===== src/rtl/cf_fft_ctrl_pkg.sv =====
// Shared types and constants for the FFT control-flag sequencer.
package cf_fft_ctrl_pkg;

   typedef enum logic {
      IDLE = 1'b0,
      RUN  = 1'b1
   } state_t;

   // Slice k is the step code that selects source k.
   localparam logic [8:0] MAP_CODES_DEFAULT = {3'd6, 3'd1, 3'd3};

endpackage


===== src/rtl/cf_fft_flag_decode.sv =====
// Combinational step-code to flag selector for one channel.
module cf_fft_flag_decode
   import cf_fft_ctrl_pkg::*;
#(
   parameter int unsigned                SEL_W       = 3,
   parameter int unsigned                NUM_STEPS   = 8,
   parameter int unsigned                NUM_SRC     = 3,
   parameter logic [NUM_SRC*SEL_W-1:0]   MAP_CODES   = MAP_CODES_DEFAULT,
   parameter logic                       DEFAULT_VAL = 1'b1
) (
   input  logic [SEL_W-1:0]   step,
   input  logic [NUM_SRC-1:0] flags,
   output logic               flag
);

   logic [NUM_SRC-1:0] hit;
   logic [NUM_SRC:0]   chain;

   assign chain[0] = DEFAULT_VAL;

   // Later sources overwrite earlier ones, so the highest matching k wins.
   for (genvar k = 0; k < NUM_SRC; k++) begin : g_src
      localparam logic [SEL_W-1:0] CODE = MAP_CODES[k*SEL_W +: SEL_W];
      localparam bit               LIVE = (32'(CODE) < NUM_STEPS);

      assign hit[k]     = LIVE && (step == CODE);
      assign chain[k+1] = hit[k] ? flags[k] : chain[k];
   end

   assign flag = chain[NUM_SRC];

endmodule


===== src/rtl/cf_fft_ctrl_flag_seq.sv =====
// Sequenced, registered flag selector: walks step codes per frame and emits the
// mapped source flag (or a default) for each channel one cycle after issue.
module cf_fft_ctrl_flag_seq
   import cf_fft_ctrl_pkg::*;
#(
   parameter int unsigned              SEL_W       = 3,
   parameter int unsigned              NUM_STEPS   = 8,
   parameter int unsigned              NUM_SRC     = 3,
   parameter int unsigned              NUM_CH      = 2,
   parameter logic [NUM_SRC*SEL_W-1:0] MAP_CODES   = MAP_CODES_DEFAULT,
   parameter logic                     DEFAULT_VAL = 1'b1,
   parameter int unsigned              FRAMES      = 1
) (
   input  logic                      clk,
   input  logic                      rst_n,
   input  logic                      i_start,
   input  logic                      i_hold,
   input  logic                      i_clear,
   input  logic [NUM_CH*NUM_SRC-1:0] i_flags,
   output logic [NUM_CH-1:0]         o_flag,
   output logic                      o_valid,
   output logic [SEL_W-1:0]          o_step,
   output logic                      o_busy,
   output logic                      o_done
);

   localparam int unsigned FRW = $clog2(FRAMES + 1);

   state_t            state_q, state_d;
   logic [SEL_W-1:0]  step_q, step_d;
   logic [FRW-1:0]    frame_q, frame_d;
   logic [NUM_CH-1:0] dec;
   logic [NUM_CH-1:0] flag_q, flag_d;
   logic [SEL_W-1:0]  ostep_q, ostep_d;
   logic              valid_q, valid_d;
   logic              busy_q, busy_d;
   logic              done_q, done_d;
   logic              last_q, last_d;
   logic              last_step, last_frame;

   for (genvar ch = 0; ch < NUM_CH; ch++) begin : g_ch
      cf_fft_flag_decode #(
         .SEL_W      (SEL_W),
         .NUM_STEPS  (NUM_STEPS),
         .NUM_SRC    (NUM_SRC),
         .MAP_CODES  (MAP_CODES),
         .DEFAULT_VAL(DEFAULT_VAL)
      ) u_decode (
         .step (step_q),
         .flags(i_flags[ch*NUM_SRC +: NUM_SRC]),
         .flag (dec[ch])
      );
   end

   assign last_step  = (step_q == SEL_W'(NUM_STEPS - 1));
   assign last_frame = (frame_q == FRW'(FRAMES - 1));

   always_comb begin
      state_d = state_q;
      step_d  = step_q;
      frame_d = frame_q;
      flag_d  = flag_q;
      ostep_d = ostep_q;
      valid_d = 1'b0;
      last_d  = 1'b0;
      done_d  = last_q;
      if (i_clear) begin
         state_d = IDLE;
         step_d  = '0;
         frame_d = '0;
         done_d  = 1'b0;
      end else begin
         case (state_q)
            // busy_q is still high during the final o_valid cycle, when the FSM is already IDLE.
            IDLE: if (i_start && !i_hold && !busy_q) state_d = RUN;
            RUN: begin
               if (!i_hold) begin
                  flag_d  = dec;
                  ostep_d = step_q;
                  valid_d = 1'b1;
                  if (last_step) begin
                     step_d = '0;
                     if (last_frame) begin
                        frame_d = '0;
                        state_d = IDLE;
                        last_d  = 1'b1;
                     end else begin
                        frame_d = frame_q + FRW'(1);
                     end
                  end else begin
                     step_d = step_q + SEL_W'(1);
                  end
               end
            end
            default: state_d = IDLE;
         endcase
      end
      busy_d = (state_d == RUN) || last_d;
   end

   always_ff @(posedge clk or negedge rst_n) begin
      if (!rst_n) begin
         state_q <= IDLE;
         step_q  <= '0;
         frame_q <= '0;
         flag_q  <= '0;
         ostep_q <= '0;
         valid_q <= 1'b0;
         busy_q  <= 1'b0;
         done_q  <= 1'b0;
         last_q  <= 1'b0;
      end else begin
         state_q <= state_d;
         step_q  <= step_d;
         frame_q <= frame_d;
         flag_q  <= flag_d;
         ostep_q <= ostep_d;
         valid_q <= valid_d;
         busy_q  <= busy_d;
         done_q  <= done_d;
         last_q  <= last_d;
      end
   end

   assign o_flag  = flag_q;
   assign o_valid = valid_q;
   assign o_step  = ostep_q;
   assign o_busy  = busy_q;
   assign o_done  = done_q;

endmodule


===== config.mk =====
export PLATFORM = asap7
export DESIGN_NAME = cf_fft_ctrl_flag_seq
export DESIGN_NICKNAME = d
export VERILOG_FILES = /design/src/rtl/cf_fft_ctrl_pkg.sv /design/src/rtl/cf_fft_flag_decode.sv /design/src/rtl/cf_fft_ctrl_flag_seq.sv
export SDC_FILE = /design/constraint.sdc
export NUM_CORES = 1
export LEC_CHECK = 0
export BUFFER_PORTS_ARGS = -buffer_cell BUFx3_ASAP7_75t_R
export CAP_MARGIN = 20
export CORE_UTILIZATION = 54
export CORNER = BC
export CTS_CLUSTER_SIZE = 20
export DETAILED_ROUTE_END_ITERATION = 6
export GPL_ROUTABILITY_DRIVEN = 0
export PLACE_DENSITY_LB_ADDON = 0.08
export SLEW_MARGIN = 10
export SYNTH_ARGS = -nofsm -noshare
export SYNTH_HDL_FRONTEND = slang
export SYNTH_SLANG_ARGS = --single-unit

===== constraint.sdc =====
# times in ps, capacitances in fF
create_clock -name clk -period 440 [get_ports clk]
set_input_delay 66 -clock clk [delete_from_list [all_inputs] [get_ports clk]]
set_output_delay 66 -clock clk [all_outputs]
set_load 5 [all_outputs]

Word level (Yosys, flattened, before mapping)
Cells that the tools add are included.
{"block": "op_classes", "mux": 30, "bitwise": 3, "shift": 0, "eq_ne": 5, "div": 0, "addsub": 2, "order_cmp": 0, "mul": 0, "reduce_logical": 10}
{"operator": "$mux W1", "count": 25}
{"operator": "$mux W3", "count": 4}
{"operator": "$eq A3 B3 Y1 const B", "count": 2}
{"operator": "$reduce_and A3 Y1", "count": 2}
{"operator": "$reduce_bool A2 Y1", "count": 2}
{"operator": "$add A3 B1 Y3 const B", "count": 1}
{"operator": "$eq A3 B1 Y1 const B", "count": 1}
{"operator": "$eq A3 B2 Y1 const B", "count": 1}
{"operator": "$not A1 Y1", "count": 3}
{"operator": "$logic_and A1 B1 Y1", "count": 2}
{"operator": "$logic_not A1 Y1", "count": 2}
{"operator": "$ne A2 B1 Y1 const B", "count": 1}
{"operator": "$pmux W1 S2", "count": 1}
{"operator": "$reduce_and A2 Y1", "count": 1}
{"operator": "$add A1 B1 Y1 const B", "count": 1}
{"operator": "$logic_or A1 B1 Y1", "count": 1}
{"block": "word_totals", "ramBits": 0, "memories": 0, "output_inout_bits": 8, "latchBits": 0, "input_bits": 11, "romBits": 0, "reg_bits": 14}

Longest topological paths before layout
Gate-level depths: netlist of the first run.
{"block": "depth", "ltp_word": 7, "depth_mapped": 4, "depth_no_buf": 4}

Modules after synthesis
A second synthesis of the first run with hierarchy kept.
{"block": "hier_totals", "hier_cells": 68, "area_unflattened_um2": 9.375}
{"module": "cf_fft_ctrl_flag_seq", "seq_area_each_um2": 4.928, "n_inst": 1, "cells_each": 54, "area_each_um2": 8.267}
{"module": "cf_fft_flag_decode", "seq_area_each_um2": 0.000, "n_inst": 2, "cells_each": 7, "area_each_um2": 0.554}

Worst setup path after synthesis of the first run
OpenSTA, ideal clock, no wires.
{"block": "synth_timing", "kind": "input to register", "startpoint": "input i_hold", "endpoint": "register step_q[2]", "setup_time_ps": 14.5, "path_buffers": 0, "setup_slack_ps": 276.1, "stages": 4, "arrival_ps": 149.3, "path_cell_list": "OR2x2 OR3x1 XOR2x2 AND2x4"}
{"block": "synth_via", "elab_chain_len": 2}
{"element": "from (decl)", "line": "cf_fft_ctrl_flag_seq.sv:17", "rtl": "input logic i_hold,"}
{"element": "$ne A2 B1 Y1 (no line)"}
{"element": "$reduce_and A2 Y1 (no line)"}
{"element": "to (signal assigned)", "line": "cf_fft_ctrl_flag_seq.sv:114", "rtl": "step_q <= step_d;"}
{"element": "to (decl)", "line": "cf_fft_ctrl_flag_seq.sv:30", "rtl": "logic [SEL_W-1:0] step_q, step_d;"}
Every way passes these cells.
A chain may end at the register's enable or synchronous reset.

Worst setup path after layout of the first run
{"block": "layout_timing", "startpoint": "register flag_q[0], in the netlist o_flag[0]", "endpoint": "output o_flag[0]"}
{"element": "from (decl)", "line": "cf_fft_ctrl_flag_seq.sv:33", "rtl": "logic [NUM_CH-1:0] flag_q, flag_d;"}
{"element": "from (signal assigned)", "line": "cf_fft_ctrl_flag_seq.sv:116", "rtl": "flag_q <= flag_d;"}
{"element": "to (decl)", "line": "cf_fft_ctrl_flag_seq.sv:20", "rtl": "output logic [NUM_CH-1:0] o_flag,"}
No word-level cell between the ends.

==> flow_summary_export.csv, run 1 <==
group,metric,value,unit
run,cap_viol_max_count,0,
placement,port_buffers,18,
clocking,cts_tree,"done",
power,p_sw_share,35.4,%
clocking,cts.repair.resized,0,
floorplanning,num_io_pins,19,
power,seq_power_share,41.2,%
clocking,cts_inserted_buffers,3,
worst_setup_path,cp-start-kind,"flip-flop",
clocking,cts-htree-levels,1,
power,power_density,8640,mW/mm²
floorplanning,die_h,6.08,µm
logic_synthesis,synth-xor-area-share,3.56,%
detailed_routing,first_pass_iters,1,
worst_setup_path,r2r-end,"step_q[2]$_DFFE_PN0P_",
power,finalPower,0.105,mW
worst_setup_path,critPathCaptureType,"output pin",
sta,fin_setup_tns,0,ps
clocking,cts-root-buf,"BUFx2",
sta,period_share,38.8,%
sta,fin_skew,1.80,ps
detailed_routing,drcViolationCount,0,
layout,n_antenna_cell,0,
sta,setup_viol,0,
clocking,cts.clk_slew.worst_paths,17,ps
worst_setup_path,reg2reg_depth,3,
logic_synthesis,synth_cell_types,21,
floorplanning,fp.dieW,6.08,µm
sta,report.final.hold_viol_count,0,
worst_setup_path,cp.required,374,ps
placement,dpl_worst_slack,260,ps
grt,grt_first_pass_wirelength,253,µm
logic_synthesis,ys_seq_area_share,54.7,%
logic_synthesis,ys_seq_elements,13,
logic_synthesis,synth_comb_area_leader,"simple AND/OR/NAND/NOR gates",
clocking,postCtsSetupRepairBufs,0,
placement,dpl.hpwl,121,µm
clocking,tritoncts_num_sinks,13,
clocking,clk_latency,30,ps
logic_synthesis,yosys_warnings,1,
layout,final_area,12.1,µm²
power,power_switching,0.0371,mW
layout,layout-drive-gt1-share,39.4,%
detailed_routing,drt_iter0_drc,0,
power,power_frac_comb,33.5,%
power,p_leak,5.58,nW
logic_synthesis,synth_fa_ha_area_share,0,%
sta,rsz0062_at_grt,"no",
clocking,cts-hold-fix-buffers,0,
sta,drv_slew,0,
worst_setup_path,timing.rr.start,"step_q[1]$_DFFE_PN0P_",
power,ir_worst_vdd,2.18,mV
worst_setup_path,rrSetupSlack,283,ps
sta,slew_headroom,79.0,%
clocking,cts_buffer_depth,2,
logic_synthesis,synthCells,61,
grt,grt_max_degree,14,
detailed_routing,wl_per_cell,1.23,µm
sta,setup_ws,269,ps
floorplanning,initial_core_util,58.9,%
worst_setup_path,critPathKind,"reg -> out",
grt,grtUsageTotal,5.78,%
logic_synthesis,syn-cell-area,9.01,µm²
layout,post-route-util,79.2,%
detailed_routing,via_count,629,
logic_synthesis,synth_compound_area_share,12.9,%
sta,min_period,171,ps
floorplanning,core-area,15.3,µm²
grt,grt-ovfl-total,0,
sta,fmaxAchievable,5.86,GHz
power,clockPowerShare,25.3,%
power,internal_power,0.0677,mW
layout,nNetsFinal,106,
floorplanning,fp.dieArea,37.0,µm²
worst_setup_path,critPathMaxFanout,2,
floorplanning,row_count,14,
layout,area_growth,34.6,%
detailed_routing,drt-total-wl,150,µm
worst_setup_path,crit_start,"o_flag[0]$_DFFE_PN0P_",
grt,grt_pass1_vias,613,
worst_setup_path,cp_data_arrival_time,105,ps
logic_synthesis,synthSimpleGateAreaFrac,19.6,%
logic_synthesis,syn_avg_cell_area,0.148,µm²
outcome,status,"complete, no violations",
min_path,min_path_type,"in -> async",
placement,placed_cell_area,11.8,µm²
layout,final_common_cell,"BUFx3",
layout,mostFrequentLayoutCells,"BUFx3, INVx1, DFFASRHQNx1, TIEHIx1, NAND2x1",
detailed_routing,viasPerCell,5.16,
detailed_routing,drt.antenna.violating_nets,0,
sta,tightest_slew,67.1,ps
[worst max-delay path, stage by stage, from the launching register on]
cell and delay [ps]:
DFFASRHQNx1 47, INVx1 9, BUFx3 17
[power groups by stage]
stage	Sequential [mW]	Combinational (mW)	Clock [mW]
finish	0.0431	0.0351	0.0266
detailed placement	0.0441	0.0353	0
floorplan	0.0434	0.0222	0
global placement	0.0438	0.0349	0
CTS	0.0432	0.0353	0.0264
global route	0.0433	0.0366	0.0286
[sequential cells by signal (all words and copies together), names as in the netlist]
register	count
o_step	3
step_q	3
o_flag	2
last_q	1
o_busy	1
o_done	1
o_valid	1
state_q	1
[worst max-delay path by stage]
stage / endpoint / slack, ps / depth (start not counted)
after CTS: o_flag[0] / 269 / 2
after detailed placement: step_q[2]$_DFFE_PN0P_ / 260 / 5
after global routing: o_flag[0] / 265 / 2
after global placement: step_q[2]$_DFFE_PN0P_ / 262 / 5
after floorplan: step_q[2]$_DFFE_PN0P_ / 276 / 4
final: o_flag[0] / 269 / 2
[logic make-up after synthesis]
logic type / after synthesis
simple gates: 19
buf+inv: 16
flops: 13
compound gates: 10
xor+xnor: 2
other cells: 1
[through the flow]
stage,cells,hold WS (ps)
2_1_floorplan,73,35.2
5_1_grt,122,29.9
3_3_place_gp,118,36.2
6_report,122,31.4
4_1_cts,122,31.2
3_5_place_dp,118,36.6
[area by class of cell]
| class | instances | area, µm² |
|---|---|---|
| clock buffers | 4 | 0.292 |
| inverters | 15 | 0.700 |
| multi-input cells | 31 | 3.25 |
| repair buffers | 18 | 1.57 |
| flip-flops and latches | 13 | 4.93 |
| tie cells | 13 | 0.569 |
| well taps | 28 | 0.816 |
| fillers | 77 | 3.18 |
[routing by layer]
layer	GRT usage [%]	up-vias	wire, µm
M1	-	242	-
M2	10.8	330	48
M3	10.6	45	71
M4	2.95	12	17
M5	4.49	0	13
M6	0	0	0
M7	0	-	0
[Yosys cell counts (all sizes together)]
cell type  count  share of area (%)
INV           15                7.8
DFFASRHQN     13                 55
NAND2          6                5.8
OA21           4                4.5
AND2           3                3.6
OR3            3                2.9
OR4            3                3.4
OA211          2                2.6
OAI22          2                3.2
OR2            2                1.9
AND3           1               0.97
AOI21          1                1.3
BUF            1               0.97
NOR2           1               0.97
OAI21          1                1.3
TIEHI          1               0.49
XNOR2          1                1.8
XOR2           1                1.8
(Power assumes the default switching activity.)
==> run 2: changes to the inputs <==
- CORE_UTILIZATION: 54 -> 46
- clock period: 440 -> 140 ps (I/O delays scaled with it)
==> flow_summary_export.csv, run 2 (synthesized netlist as in run 1, its figures left out) <==
group,metric,value,unit
outcome,status,"complete, no violations",
power,p_leak,7.09,nW
detailed_routing,wl_m2,54,µm
floorplanning,die_h,6.43,µm
layout,n_antenna_cell,0,
sta,hold_slack,7.65,ps
grt,grtUsageTotal,5.02,%
worst_setup_path,cp-start-kind,"flip-flop",
worst_setup_path,path_cells,"OR2x2 > OR3x1 > XOR2x2 > AND2x4",
floorplanning,initial_core_util,47.7,%
sta,fmaxAchievable,7.21,GHz
power,ir_worst_vdd,6.45,mV
worst_setup_path,cp.required,159,ps
layout,layout-drive-gt1-share,48.1,%
worst_setup_path,critPathCaptureType,"flip-flop",
grt,grt-ovfl-total,0,
sta,min_period,139,ps
placement,placed_cells,130,
clocking,tritoncts_num_sinks,13,
worst_setup_path,rrSetupSlack,1,ps
placement,placed_cell_area,12.7,µm²
floorplanning,num_io_pins,19,
worst_setup_path,reg2reg_depth,4,
placement,port_buffers,18,
floorplanning,fp.dieW,6.43,µm
detailed_routing,first_pass_iters,2,
layout,area_growth,48.9,%
layout,nNetsFinal,120,
min_path,worstHoldPathCells,3,
power,power_density,25000,mW/mm²
detailed_routing,top_layer_used,"M5",
sta,rsz0062_at_grt,"yes",
detailed_routing,drt-total-wl,154,µm
detailed_routing,m3_length,73,µm
clocking,cts_inserted_buffers,3,
clocking,cts.clk_slew.worst_paths,17,ps
grt,grt_first_pass_wirelength,257,µm
run,cap_viol_max_count,0,
worst_setup_path,cp_data_arrival_time,158,ps
clocking,cts-root-buf,"BUFx2",
floorplanning,fp.dieArea,41.3,µm²
detailed_routing,wl_per_cell,1.10,µm
layout,mostFrequentLayoutCells,"BUFx3, INVx1, DFFASRHQNx1, TIEHIx1, BUFx2",
placement,dpl_worst_slack,2.82,ps
worst_setup_path,critPathMaxFanout,2,
placement,dpl.hpwl,121,µm
layout,final_area,13.4,µm²
detailed_routing,drcViolationCount,0,
grt,grt_pass1_vias,647,
sta,slew_headroom,86.7,%
sta,fin_skew,2.07,ps
layout,final_common_cell,"BUFx3",
grt,grt_max_degree,14,
sta,setup_ws,1.21,ps
detailed_routing,m4_length,16,µm
sta,setup_viol,0,
detailed_routing,drt.antenna.violating_nets,0,
layout,final_cells,140,
detailed_routing,drt_iter0_drc,7,
floorplanning,row_count,16,
worst_setup_path,cp_slowest_cell,"DFFASRHQNx1",
sta,report.final.hold_viol_count,0,
clocking,cts_buffer_depth,2,
worst_setup_path,slowest_delay,44,ps
detailed_routing,viasPerCell,4.86,
detailed_routing,via_count,681,
sta,period_share,99.1,%
min_path,min_path_type,"in -> reg",
worst_setup_path,critPathKind,"reg -> reg",
clocking,clk_latency,30,ps
sta,tightest_slew,42.5,ps
floorplanning,core-area,18.9,µm²
clocking,cts_tree,"done",
clocking,cts-htree-levels,1,
sta,drv_slew,0,
==> run 2: metal layers <==
metal / GRT usage (%) / up-vias
M1: - / 270
M6: 0 / 0
M5: 3.31 / 0
M2: 10.0 / 352
M4: 2.42 / 13
M3: 9.18 / 46
M7: 0 / -
==> run 2: path summary, 6_finish.rpt <==
kind                              startpoint               endpoint
max                        state_q$_DFF_PN0_  step_q[2]$_DFFE_PN0P_
min                                  i_clear       o_done$_DFF_PN0_
max reg2reg                state_q$_DFF_PN0_  step_q[2]$_DFFE_PN0P_
min reg2reg                 last_q$_DFF_PN0_       o_done$_DFF_PN0_
max in group asynchronous              rst_n  step_q[1]$_DFFE_PN0P_
min in group asynchronous              rst_n  o_step[2]$_DFFE_PN0P_
==> run 2: cell type report <==
class	instances	area, µm²
clock buffer	4	0.292
inverter	15	0.700
timing repair inverter	1	0.0583
timing repair buffer	31	2.67
fill	109	5.48
tie	13	0.569
sequential	13	4.93
multi-input combinational	31	3.27
tap	32	0.933
==> run 2: timing repair <==
action                                 4_1_cts  5_1_grt
setup endpoints to repair                    0        4
setup buffers                                0        2
gates resized for setup                      0        2
hold buffers                                 3        0
endpoints found under the hold margin       15        0
==> run 2: through the flow <==
stage	utilization, %	setup TNS [ps]	total power, mW
final	71.0	0	0.335
after detailed placement	67.0	0	0.253
after floorplan	-	-5.28	0.206
after global placement	67.0	0	0.252
after CTS	69.7	0	0.336
after global routing	71.0	-1.27	0.347
==> run 2: worst max-delay path: cells and delay by family (launching register included) <==
kind	cells	cell delay [ps]
DFF	1	44
xor gates and xnor gates	1	26
and+or+nand+nor	3	56
==> run 2: report_power, final <==
group	switching, mW	leakage (nW)	internal (mW)
clock network	0.0447	0.174	0.0380
logic	0.0627	5.50	0.0560
registers	0.00909	1.41	0.125
total	0.116	7.09	0.219
==> run 3: changes to the inputs <==
- BUFFER_PORTS_ARGS: -buffer_cell BUFx3_ASAP7_75t_R -> unset
- CORE_UTILIZATION: 46 -> 53
- DONT_BUFFER_PORTS: unset -> 1
==> flow_summary_export.csv, run 3 (synthesized netlist as in run 1, its figures left out) <==
group,metric,value,unit
outcome,status,"finished with violations",
outcome,violations,"negative setup slack",
sta,setup_viol,1,
layout,final_cells,118,
clocking,cts.clk_slew.worst_paths,17,ps
floorplanning,core-area,15.3,µm²
worst_setup_path,slowest_delay,47,ps
sta,hold_slack,3.48,ps
grt,grt_first_pass_wirelength,246,µm
detailed_routing,drcViolationCount,0,
power,finalPower,0.300,mW
clocking,cts-htree-levels,1,
layout,area_growth,29.6,%
clocking,cts.repair.resized,0,
detailed_routing,drt-total-wl,142,µm
worst_setup_path,cp-start-kind,"flip-flop",
clocking,postCtsSetupRepairBufs,0,
grt,grt-ovfl-total,0,
clocking,cts_inserted_buffers,3,
clocking,cts-root-buf,"BUFx2",
grt,grt_max_degree,14,
worst_setup_path,cp_data_arrival_time,160,ps
floorplanning,fp.dieW,6.12,µm
placement,port_buffers,0,
floorplanning,num_io_pins,19,
worst_setup_path,critPathBufInv,0,
sta,fin_skew,1.79,ps
grt,grtUsageTotal,5.50,%
worst_setup_path,critPathCaptureType,"flip-flop",
detailed_routing,wl_per_cell,1.20,µm
worst_setup_path,r2r-end,"step_q[2]$_DFFE_PN0P_",
floorplanning,die_h,6.12,µm
sta,tightest_slew,39.7,ps
worst_setup_path,cp_slowest_cell,"DFFASRHQNx1",
floorplanning,initial_core_util,58.9,%
power,p_leak,5.55,nW
floorplanning,row_count,14,
power,ir_worst_vdd,6.83,mV
run,cap_viol_max_count,0,
sta,setup_ws,-1.26,ps
clocking,cts_tree,"done",
floorplanning,fp.dieArea,37.5,µm²
clocking,tritoncts_num_sinks,13,
worst_setup_path,cp.required,159,ps
sta,fmaxAchievable,7.08,GHz
min_path,min_path_type,"in -> async",
sta,period_share,101,%
layout,mostFrequentLayoutCells,"INVx1, DFFASRHQNx1, TIEHIx1, BUFx2, BUFx3",
worst_setup_path,cp_top_family,"simple AND/OR/NAND/NOR gates",
layout,layout-drive-gt1-share,36.7,%
power,power_density,25700,mW/mm²
worst_setup_path,reg2reg_depth,4,
placement,placed_cells,107,
worst_setup_path,path_cells,"OR2x2 > OR3x1 > XOR2x2 > AND2x4",
layout,nNetsFinal,102,
sta,rsz0062_at_grt,"yes",
placement,dpl.hpwl,112,µm
worst_setup_path,critPathKind,"reg -> reg",
worst_setup_path,timing.rr.start,"state_q$_DFF_PN0_",
clocking,cts_buffer_depth,2,
grt,grt_pass1_vias,579,
worst_setup_path,critPathMaxFanout,3,
sta,report.final.hold_viol_count,0,
sta,slew_headroom,87.6,%
worst_setup_path,rrSetupSlack,-1,ps
sta,min_period,141,ps
detailed_routing,drt.antenna.violating_nets,0,
sta,drv_slew,0,
clocking,clk_latency,30,ps
detailed_routing,first_pass_iters,3,
detailed_routing,via_count,609,
detailed_routing,drt_iter0_drc,1,
layout,n_antenna_cell,0,
detailed_routing,viasPerCell,5.16,
-- run 3: changes by cell type in the layout (fill, tap and decap cells not counted), sizes merged --
cell  change
BUF      -17
INV       -1
-- run 3: layer usage --
| metal | part of all wire, % | track usage (%) | vias up | wire length, µm |
|---|---|---|---|---|
| M7 | 0 | 0 | - | 0 |
| M6 | 0 | 0 | 0 | 0 |
| M5 | 8.5 | 3.64 | 0 | 12 |
| M4 | 13 | 2.72 | 12 | 19 |
| M3 | 45 | 10.6 | 43 | 64 |
| M2 | 32 | 10.4 | 320 | 46 |
| M1 | - | - | 234 | - |
-- run 3: report_power, final --
part	internal [mW]	switching, mW
Clock	0.0380	0.0437
Sequential	0.125	0.00986
Combinational	0.0291	0.0548
Total	0.192	0.108
-- run 3: final cells by class --
type                    instances  area (µm²)
multi-input cells              31        3.25
tie cells                      13       0.569
flip-flops and latches         13        4.93
clock buffers                   4       0.292
well taps                      28       0.816
fillers                        76        3.63
repair buffers                 14        1.12
inverters                      15       0.700
-- run 3: stage by stage --
step	setup WS, ps	TNS (ps)	instance area [µm²]	util [%]
floorplan	-5.28	-5.28	9.54	-
global placement	2.23	0	10.9	71.0
detailed placement	0.0881	0	10.9	71.0
CTS	-1.35	-1.35	11.7	76.3
global route	-3.92	-3.92	11.7	76.3
finish	-1.26	-1.26	11.7	76.3
-- run 3: worst max-delay path by stage --
stage,startpoint,end,slack [ps],depth (start not counted)
6_report,state_q$_DFF_PN0_,step_q[2]$_DFFE_PN0P_,-1,4
5_1_grt,state_q$_DFF_PN0_,step_q[2]$_DFFE_PN0P_,-4,4
4_1_cts,state_q$_DFF_PN0_,step_q[2]$_DFFE_PN0P_,-1,4
3_5_place_dp,state_q$_DFF_PN0_,step_q[2]$_DFFE_PN0P_,0.09,4
3_3_place_gp,state_q$_DFF_PN0_,step_q[2]$_DFFE_PN0P_,2,4
2_1_floorplan,state_q$_DFF_PN0_,step_q[2]$_DFFE_PN0P_,-5,4
-- run 3: what timing repair did --
| item | CTS | global route |
|---|---|---|
| pin swaps | 0 | 0 |
| hold endpoints to repair | 19 | 0 |
| setup endpoints to repair | 1 | 1 |
| hold buffers | 7 | 0 |
| cloned | 0 | 0 |
